==> src/rtl/nbody_force_engine.sv <==
// Direct-sum N-body force engine: sweeps every ordered body pair from body RAM,
// accumulates m_i*m_j*(r_j - r_i) per body and writes saturated {fx, fy} words.
module nbody_force_engine #(
  parameter int N_BODIES   = 2,
  parameter int W          = 16,
  parameter int ADDR_W     = 9,
  parameter int FORCE_BASE = 400,
  parameter int G_SHIFT    = 0
) (
  input  logic              clk,
  input  logic              reset,
  input  logic              start,
  output logic              busy,
  output logic              done,
  output logic [ADDR_W-1:0] body_addr,
  output logic              body_rd_en,
  input  logic [5*W-1:0]    body_rdata,
  output logic [ADDR_W-1:0] force_addr,
  output logic              force_wr_en,
  output logic [2*W-1:0]    force_wdata
);
  localparam int ACC_W  = 3*W + 2 + $clog2(N_BODIES);
  localparam int PROD_W = 3*W + 2;
  localparam int CNT_W  = $clog2(N_BODIES + 1);
  localparam logic [CNT_W-1:0] LAST = CNT_W'(N_BODIES);
  localparam logic signed [ACC_W-1:0] SAT_MAX = {{(ACC_W-W+1){1'b0}}, {(W-1){1'b1}}};
  localparam logic signed [ACC_W-1:0] SAT_MIN = {{(ACC_W-W+1){1'b1}}, {(W-1){1'b0}}};

  localparam logic [2:0] S_IDLE    = 3'd0;
  localparam logic [2:0] S_FETCH_I = 3'd1;
  localparam logic [2:0] S_LATCH_I = 3'd2;
  localparam logic [2:0] S_FETCH_J = 3'd3;
  localparam logic [2:0] S_LATCH_J = 3'd4;
  localparam logic [2:0] S_MAC     = 3'd5;
  localparam logic [2:0] S_WRITE   = 3'd6;
  localparam logic [2:0] S_DONE    = 3'd7;

  logic [2:0]              state_q, state_d;
  logic [CNT_W-1:0]        i_q, i_d, j_q, j_d;
  logic [W-1:0]            xi_q, xi_d, yi_q, yi_d, mi_q, mi_d;
  logic [W-1:0]            xj_q, xj_d, yj_q, yj_d, mj_q, mj_d;
  logic signed [ACC_W-1:0] acc_x_q, acc_x_d, acc_y_q, acc_y_d;
  logic                    busy_q, busy_d, done_q, done_d;
  logic                    body_rd_en_q, body_rd_en_d, force_wr_en_q, force_wr_en_d;
  logic [ADDR_W-1:0]       body_addr_q, body_addr_d, force_addr_q, force_addr_d;
  logic [2*W-1:0]          force_wdata_q, force_wdata_d;

  logic [W-1:0]             rd_x, rd_y, rd_m;
  logic signed [W:0]        dx, dy;
  logic [2*W-1:0]           mm;
  logic signed [PROD_W-1:0] prod_x, prod_y;

  // Velocity fields ride along in the body word but play no part in the force.
  logic unused_vel;
  assign unused_vel = ^body_rdata[3*W-1:W];

  assign rd_x = body_rdata[5*W-1:4*W];
  assign rd_y = body_rdata[4*W-1:3*W];
  assign rd_m = body_rdata[W-1:0];

  function automatic logic [W-1:0] sat(input logic signed [ACC_W-1:0] acc);
    logic signed [ACC_W-1:0] sh;
    sh = acc >>> G_SHIFT;
    if (sh > SAT_MAX) return SAT_MAX[W-1:0];
    if (sh < SAT_MIN) return SAT_MIN[W-1:0];
    return sh[W-1:0];
  endfunction

  always_comb begin
    // NOTE: every _d defaults to its held value first, so no path through the
    // case statement can leave a signal unassigned and infer a latch.
    state_d = state_q;
    i_d     = i_q;
    j_d     = j_q;
    xi_d    = xi_q;
    yi_d    = yi_q;
    mi_d    = mi_q;
    xj_d    = xj_q;
    yj_d    = yj_q;
    mj_d    = mj_q;
    acc_x_d = acc_x_q;
    acc_y_d = acc_y_q;

    // Sign-extend to W+1 bits so the difference of two extreme coordinates fits.
    dx     = {xj_q[W-1], xj_q} - {xi_q[W-1], xi_q};
    dy     = {yj_q[W-1], yj_q} - {yi_q[W-1], yi_q};
    mm     = {{W{1'b0}}, mi_q} * {{W{1'b0}}, mj_q};
    prod_x = $signed({{(W+2){1'b0}}, mm}) * $signed({{(2*W+1){dx[W]}}, dx});
    prod_y = $signed({{(W+2){1'b0}}, mm}) * $signed({{(2*W+1){dy[W]}}, dy});

    case (state_q)
      S_IDLE: begin
        if (start) begin
          state_d = S_FETCH_I;
          i_d     = '0;
        end
      end
      S_FETCH_I: state_d = S_LATCH_I;
      S_LATCH_I: begin
        xi_d    = rd_x;
        yi_d    = rd_y;
        mi_d    = rd_m;
        acc_x_d = '0;
        acc_y_d = '0;
        j_d     = '0;
        state_d = S_FETCH_J;
      end
      S_FETCH_J: begin
        if (j_q == i_q) begin
          j_d     = j_q + CNT_W'(1);
          state_d = (j_d == LAST) ? S_WRITE : S_FETCH_J;
        end else begin
          state_d = S_LATCH_J;
        end
      end
      S_LATCH_J: begin
        xj_d    = rd_x;
        yj_d    = rd_y;
        mj_d    = rd_m;
        state_d = S_MAC;
      end
      S_MAC: begin
        acc_x_d = acc_x_q + ACC_W'(prod_x);
        acc_y_d = acc_y_q + ACC_W'(prod_y);
        j_d     = j_q + CNT_W'(1);
        state_d = (j_d == LAST) ? S_WRITE : S_FETCH_J;
      end
      S_WRITE: begin
        i_d     = i_q + CNT_W'(1);
        state_d = (i_d == LAST) ? S_DONE : S_FETCH_I;
      end
      default: state_d = S_IDLE;
    endcase

    // Outputs are registered, so they are decoded from the state being entered.
    busy_d        = (state_d != S_IDLE);
    done_d        = (state_d == S_DONE);
    body_rd_en_d  = (state_d == S_FETCH_I) || ((state_d == S_FETCH_J) && (j_d != i_d));
    body_addr_d   = body_addr_q;
    force_wr_en_d = (state_d == S_WRITE);
    force_addr_d  = force_addr_q;
    force_wdata_d = force_wdata_q;
    if (state_d == S_FETCH_I) begin
      body_addr_d = ADDR_W'(i_d);
    end else if (body_rd_en_d) begin
      body_addr_d = ADDR_W'(j_d);
    end
    if (force_wr_en_d) begin
      force_addr_d  = ADDR_W'(FORCE_BASE) + ADDR_W'(i_d);
      force_wdata_d = {sat(acc_x_d), sat(acc_y_d)};
    end
  end

  // NOTE: sequential state is written only with <= so every flop samples the
  // pre-edge values; reset is synchronous and clears the whole datapath.
  always_ff @(posedge clk) begin
    if (reset) begin
      state_q       <= S_IDLE;
      i_q           <= '0;
      j_q           <= '0;
      xi_q          <= '0;
      yi_q          <= '0;
      mi_q          <= '0;
      xj_q          <= '0;
      yj_q          <= '0;
      mj_q          <= '0;
      acc_x_q       <= '0;
      acc_y_q       <= '0;
      busy_q        <= 1'b0;
      done_q        <= 1'b0;
      body_rd_en_q  <= 1'b0;
      body_addr_q   <= '0;
      force_wr_en_q <= 1'b0;
      force_addr_q  <= '0;
      force_wdata_q <= '0;
    end else begin
      state_q       <= state_d;
      i_q           <= i_d;
      j_q           <= j_d;
      xi_q          <= xi_d;
      yi_q          <= yi_d;
      mi_q          <= mi_d;
      xj_q          <= xj_d;
      yj_q          <= yj_d;
      mj_q          <= mj_d;
      acc_x_q       <= acc_x_d;
      acc_y_q       <= acc_y_d;
      busy_q        <= busy_d;
      done_q        <= done_d;
      body_rd_en_q  <= body_rd_en_d;
      body_addr_q   <= body_addr_d;
      force_wr_en_q <= force_wr_en_d;
      force_addr_q  <= force_addr_d;
      force_wdata_q <= force_wdata_d;
    end
  end

  assign busy        = busy_q;
  assign done        = done_q;
  assign body_rd_en  = body_rd_en_q;
  assign body_addr   = body_addr_q;
  assign force_wr_en = force_wr_en_q;
  assign force_addr  = force_addr_q;
  assign force_wdata = force_wdata_q;

endmodule

==> config.mk <==
export PLATFORM = asap7
export DESIGN_NAME = nbody_force_engine
export DESIGN_NICKNAME = d
export VERILOG_FILES = /design/src/rtl/nbody_force_engine.sv
export SDC_FILE = /design/constraint.sdc
export NUM_CORES = 2
export LEC_CHECK = 0
export ABC_AREA = 1
export BUFFER_PORTS_ARGS = -buffer_cell BUFx2_ASAP7_75t_R
export CORE_ASPECT_RATIO = 1.25
export CORE_MARGIN = 1.5
export CORE_UTILIZATION = 30
export CORNER = TC
export CTS_CLUSTER_DIAMETER = 25
export DETAILED_ROUTE_END_ITERATION = 8
export GPL_TIMING_DRIVEN = 1
export PLACE_DENSITY = 0.57
export SLEW_MARGIN = 30
export SYNTH_ARGS = -nofsm -noshare
export SYNTH_HDL_FRONTEND = slang
export SYNTH_SLANG_ARGS = --single-unit
==> constraint.sdc <==
# times in ps, capacitances in fF
create_clock -name clk -period 2060 [get_ports clk]
set_clock_uncertainty 5 [all_clocks]
set_input_delay 0 -clock clk [delete_from_list [all_inputs] [get_ports clk]]
set_output_delay 0 -clock clk [all_outputs]
set_load 3 [all_outputs]
# Word-level counts from Yosys, hierarchy flattened
# Cells that the tools add are included.
# word_totals
word_cells	82
regBits	252
input_bits	83
# op_classes
reduce_logical	5
n_lt_le_gt_ge	4
mul	3
addsub	7
n_mux	31
n_eq_ne	14
# op_table
op	count
51-bit one-hot mux with 2 select lines	2
16-bit two-way mux	8
51-bit by 50-bit adder with 51-bit output	2
51-bit by 16-bit greater-than comparator with 1-bit output, second input constant	2
51-bit by 16-bit < comparator with 1-bit output, second input constant	2
33-bit by 17-bit multiplier with 50-bit output	2
16-bit by 16-bit subtractor with 17-bit output	2
16-bit by 16-bit multiplier with 32-bit output	1
3-bit one-hot mux with 7 select lines	1
3-bit equality test, second input constant	5
3-bit two-way mux	4
1-bit two-way mux	10
8-bit by 3-bit adder with 9-bit output, first input constant	1
3-bit by 2-bit equality test with 1-bit output, second input constant	3
2-bit two-way mux	4
3-bit by 1-bit equality test with 1-bit output, second input constant	2
2-bit one-hot mux with 3 select lines	1
2-bit by 1-bit adder with 2-bit output, second input constant	2
2-bit equality test, second input constant	2
2-bit one-hot mux with 2 select lines	1
3-bit zero test	1
3-bit nonzero test	1
2-bit equality test	1
2-bit inequality test	1
other kinds (3)	3

# Depth between registers and ports, before layout
# depth
ltp_word	11
ltp_mapped	60

# Worst setup path before layout
# No wires, ideal clock.
# synth_timing
path_kind	reg2reg
from	reg mi_q[7]
to	reg force_wdata_q[10], in the netlist force_wdata[10]
path_slack_ps	324.6
period_less_slack_ps	1735.4
path_buffers	4
stages_incl_launch_ff	58
t_arrival_ps	1709.6
setup_time_ps	20.8
cell_sequence	DFFHQNx1 -> BUFx2 -> BUFx2 -> NOR2x1 -> FAx1 -> INVx1 -> FAx1 -> INVx1 -> FAx1 -> INVx1 -> FAx1 -> INVx1 -> FAx1 -> INVx1 -> FAx1 -> XOR2x2 -> AND2x2 -> INVx1 -> (+22 left out) -> AO221x1 -> AOI21x1 -> INVx1 -> AOI21x1 -> OAI21x1 -> AO21x1 -> AO21x1 -> AOI21x1 -> OR3x1 -> AND2x2 -> NOR3x1 -> AOI21x1 -> AND2x2 -> OAI21x1 -> OAI21x1 -> BUFx2 -> NAND2x1 -> AOI21x1
# synth_between
elab_chain_len	10
elab_cells_between_ends	14
# synth_lines
element	line_no	rtl
start, declared	40	logic [W-1:0] xi_q, xi_d, yi_q, yi_d, mi_q, mi_d;
start signal, assigned	182	mi_q <= mi_d;
16-bit by 16-bit multiplier with 32-bit output (*)	87	mm = {{W{1'b0}}, mi_q} * {{W{1'b0}}, mj_q};
33-bit by 17-bit multiplier with 50-bit output (*)	89	prod_y = $signed({{(W+2){1'b0}}, mm}) * $signed({{(2*W+1){dy[W]}}, dy});
51-bit by 50-bit adder with 51-bit output (*)	124	acc_y_d = acc_y_q + ACC_W'(prod_y);
51-bit one-hot mux with 2 select lines (*)	91	case (state_q)
51-bit by 16-bit < comparator with 1-bit output	65	if (sh < SAT_MIN) return SAT_MIN[W-1:0];
1-bit two-way mux (2 in a row)	65	
1-bit two-way mux	148	if (force_wr_en_d) begin
16-bit two-way mux	66	return sh[W-1:0];
16-bit two-way mux (*)	65	
end signal, assigned	194	force_wdata_q <= force_wdata_d;
end, declared	46	logic [2*W-1:0] force_wdata_q, force_wdata_d;
# Mark *: on every way between the ends. The rest lies on a longest branch, timed or not. The select of a mux whose other input is x is not followed.
# A chain may end at the register's enable or synchronous reset.

# Final worst setup path
# layout_timing
from	reg mj_q[3]
to	reg force_wdata_q[19], in the netlist force_wdata[19]
# layout_between
elab_chain_len	10
elab_cells_between_ends	14
# layout_lines
element	line_no	rtl
start, declared	41	logic [W-1:0] xj_q, xj_d, yj_q, yj_d, mj_q, mj_d;
start signal, assigned	185	mj_q <= mj_d;
16-bit by 16-bit multiplier with 32-bit output (*)	87	
33-bit by 17-bit multiplier with 50-bit output (*)	88	prod_x = $signed({{(W+2){1'b0}}, mm}) * $signed({{(2*W+1){dx[W]}}, dx});
51-bit by 50-bit adder with 51-bit output (*)	123	acc_x_d = acc_x_q + ACC_W'(prod_x);
51-bit one-hot mux with 2 select lines (*)	91	
51-bit by 16-bit < comparator with 1-bit output	65	
1-bit two-way mux (2 in a row)	65	
1-bit two-way mux	148	
16-bit two-way mux	66	
16-bit two-way mux (*)	65	
# Marked as above.

==> results.json <==
{
  "status": "complete, no violations",
  "maxSlewViolCount": 0,
  "drv_cap": 0,
  "wl_um": 21300,
  "crit_path_start_kind": "flip-flop",
  "async_flop_share": 0,
  "worst_pin_slew_ps": 223,
  "hold_viol": 0,
  "grt_pass1_wl_um": 32800,
  "critical_path_peak_fanout": 15,
  "gp_congestion": 0.636,
  "min_from": "reset",
  "cts_setup_buffers": 0,
  "place_hpwl_um": 17500,
  "first_pass_iters": 4,
  "syn_area_um2": 827,
  "cpPeakStageDelay_ps": 126,
  "ys_top_cells_by_area": "FAx1 (29%), INVx1 (11%), NOR2x1 (10%)",
  "drcViolationCount": 0,
  "worstReg2RegStart": "mj_q[3]$_SDFFE_PP0P_",
  "design_area_um2": 868,
  "clock_latency_ps": 87,
  "yosysMostFrequentCell": "INVx1",
  "seq_area_frac_synth": 0.0867,
  "die_x_um": 50.0,
  "rrSetupSlack_ps": 135,
  "ios": 137,
  "finalSetupViolations": 0,
  "initial_utilization": 0.302,
  "synthTopCellsByCount": "INVx1 (2,064), FAx1 (1,161), NOR2x1 (952), AND2x2 (631), NAND2x1 (542)",
  "grt_use_total": 0.0837,
  "synth_top_area_share": 0.287,
  "postPlaceCellArea_um2": 836,
  "drt_iter0_markers": 1057,
  "critPathArrivalTime_ps": 1985,
  "holdCritPathClass": "input pin to flip-flop",
  "rr_endpoint": "force_wdata[19]$_SDFFE_PP0P_",
  "nNetsFinal": 9193,
  "ys_types": 44,
  "postSynthAreaPerCell_um2": 0.107,
  "synth_largest_area_cell": "FAx1",
  "dr_total_vias": 59900,
  "required_ps": 2120,
  "cp_slowest_cell": "DFFHQNx1",
  "root_buffer": "BUFx16f",
  "clockBufferDepth": 3,
  "dieArea_um2": 3080,
  "placedCellCount": 8184,
  "cts_resized": 0,
  "p_leak_nw": 876,
  "avgRoutedWirePerCell_um": 2.51,
  "die_h_um": 61.7,
  "worst_path_most_repeated_cell": "INVx1",
  "hold_buffers": 275,
  "grt_pass1_vias": 58500,
  "cts.sinks": 246,
  "synth_cells": 7754,
  "path_clk_slew_ps": 18,
  "r2r_cells": 54,
  "port_buffers": 93,
  "synthFlopType": "DFFHQNx1",
  "overflow": 0,
  "viasPerCell": 7.04,
  "fillCellCount": 13000,
  "ir_worst_vdd_v": 0.00117,
  "core_um2": 2740,
  "hold_path_depth": 6,
  "final_layout_size_suffix_gt1_frac": 0.243,
  "tns_ps": 0,
  "rsz0062_at_grt": "no",
  "yosysWarnings": 1,
  "hold_end": "acc_y_q[29]$_SDFF_PP0_",
  "row_count": 216,
  "p_per_area_nw_per_um2": 1510,
  "relSlewSlack": 0.302,
  "cts_tree": "done",
  "endpoint_kind": "flip-flop",
  "htree_levels": 1,
  "cts_buffers": 17,
  "grt_max_degree": 78,
  "layout.cells.non_filler": 8500,
  "min_period_ps": 1925,
  "area_delta_synth_final_pct": 5.00,
  "finalCritPeriodShare": 0.935,
  "ys_ff_latch": 246,
  "antenna_cells": 0,
  "ant_nets": 0,
  "max_freq_mhz": 519,
  "path_class": "flip-flop to flip-flop"
}
## sequential cells by signal, indices dropped and copies added, names as in the netlist
register	count
acc_x_q	51
acc_y_q	51
body_addr	2
body_rd_en	1
busy	1
done	1
force_addr	3
force_wdata	32
force_wr_en	1
i_q	2
j_q	2
mi_q	16
mj_q	16
state_q	3
xi_q	16
xj_q	16
yi_q	16
yj_q	16
## critical path, delay by kind of cell, from the launching register on
family / cells / cell delay (ps)
adders and majority gates: 12 / 639
and+or+nand+nor: 15 / 415
buffers and inverters: 15 / 314
AOI/OAI and AO/OA: 10 / 249
DFF: 1 / 126
xor gates and xnor gates: 2 / 98
## cells in the final DEF (no fill, tap or decap), types with 4 or more instances in the layout
cell	synthesis	final
BUFx2	356	369
NAND3x1	43	43
NOR3x1	25	25
INVx1	2064	2059
NOR2x2	4	4
AND3x1	128	128
DFFHQNx1	246	246
TIELOx1	1	11
XOR2x2	355	355
AOI21x1	194	194
FAx1	1161	1161
AO221x1	14	14
AOI22x1	18	18
OAI22x1	29	29
AO22x1	10	10
AO32x1	49	49
OA211x2	45	45
OR2x2	46	46
NAND2x1	542	542
AND2x2	631	631
BUFx6f	4	15
BUFx24	0	15
OAI21x1	156	156
MAJx2	12	12
OR3x1	32	32
BUFx16f	0	6
OA21x2	186	186
INVx2	4	8
NOR2x1	952	952
AO21x1	348	348
XNOR2x2	73	73
BUFx3	3	143
## cell families (layout without fill, tap and decap cells)
kind of cell	after synthesis	count (layout)	synth area share
adders and majority gates	1173	1173	0.288
xor gates and xnor gates	431	431	0.0836
other	1	11	0.0000529
and+or+nand+nor	2413	2413	0.262
DFF	246	246	0.0867
buffers and inverters	2434	2629	0.142
AOI/OAI and AO/OA	1056	1056	0.136
## through the flow
step	hold WS (ps)	setup WS, ps	utilization	power [mW]
4_1_cts	0.221	143	0.316	1.30
2_1_floorplan	5.84	325	-	1.01
3_3_place_gp	23.6	152	0.305	1.14
3_5_place_dp	24.0	149	0.306	1.14
5_1_grt	8.60	55.2	0.317	1.35
6_report	12.8	135	0.317	1.31
## per-layer routing
layer,global-route usage,wire [µm],vias to the layer above
M2,0.174,6670,35700
M4,0.0111,1860,342
M3,0.199,12200,3398
M6,0,4,0
M1,-,-,20400
M7,0,0,-
M5,0.0153,602,2
## cell type report
| cell class | count | area [µm²] | area share |
|---|---|---|---|
| Sequential cell | 246 | 71.7 | 0.0826 |
| Timing Repair Buffer | 531 | 43.0 | 0.0495 |
| Inverter | 2069 | 90.7 | 0.104 |
| Tie cell | 11 | 0.481 | 0.000554 |
| Tap cell | 541 | 15.8 | 0.0182 |
| Clock inverter | 9 | 1.79 | 0.00207 |
| Multi-Input combinational cell | 5073 | 637 | 0.734 |
| Clock buffer | 20 | 7.44 | 0.00856 |
## where the power goes
part	switching, mW	internal, mW	total (mW)
registers	0.0112	0.152	0.163
logic	0.660	0.335	0.995
clock network	0.0641	0.0843	0.148
## worst max path at each step
stage / endpoint / slack (ps) / from
floorplan: force_wdata[10]$_SDFFE_PP0P_ / 325 / mi_q[7]$_SDFFE_PP0P_
global placement: force_wdata[12]$_SDFFE_PP0P_ / 152 / mi_q[5]$_SDFFE_PP0P_
detailed placement: force_wdata[6]$_SDFFE_PP0P_ / 149 / mi_q[5]$_SDFFE_PP0P_
CTS: force_wdata[6]$_SDFFE_PP0P_ / 143 / mi_q[5]$_SDFFE_PP0P_
global route: force_wdata[18]$_SDFFE_PP0P_ / 55 / mi_q[5]$_SDFFE_PP0P_
finish: force_wdata[19]$_SDFFE_PP0P_ / 135 / mj_q[3]$_SDFFE_PP0P_
No activity file was read; power rests on OpenSTA's default activity.
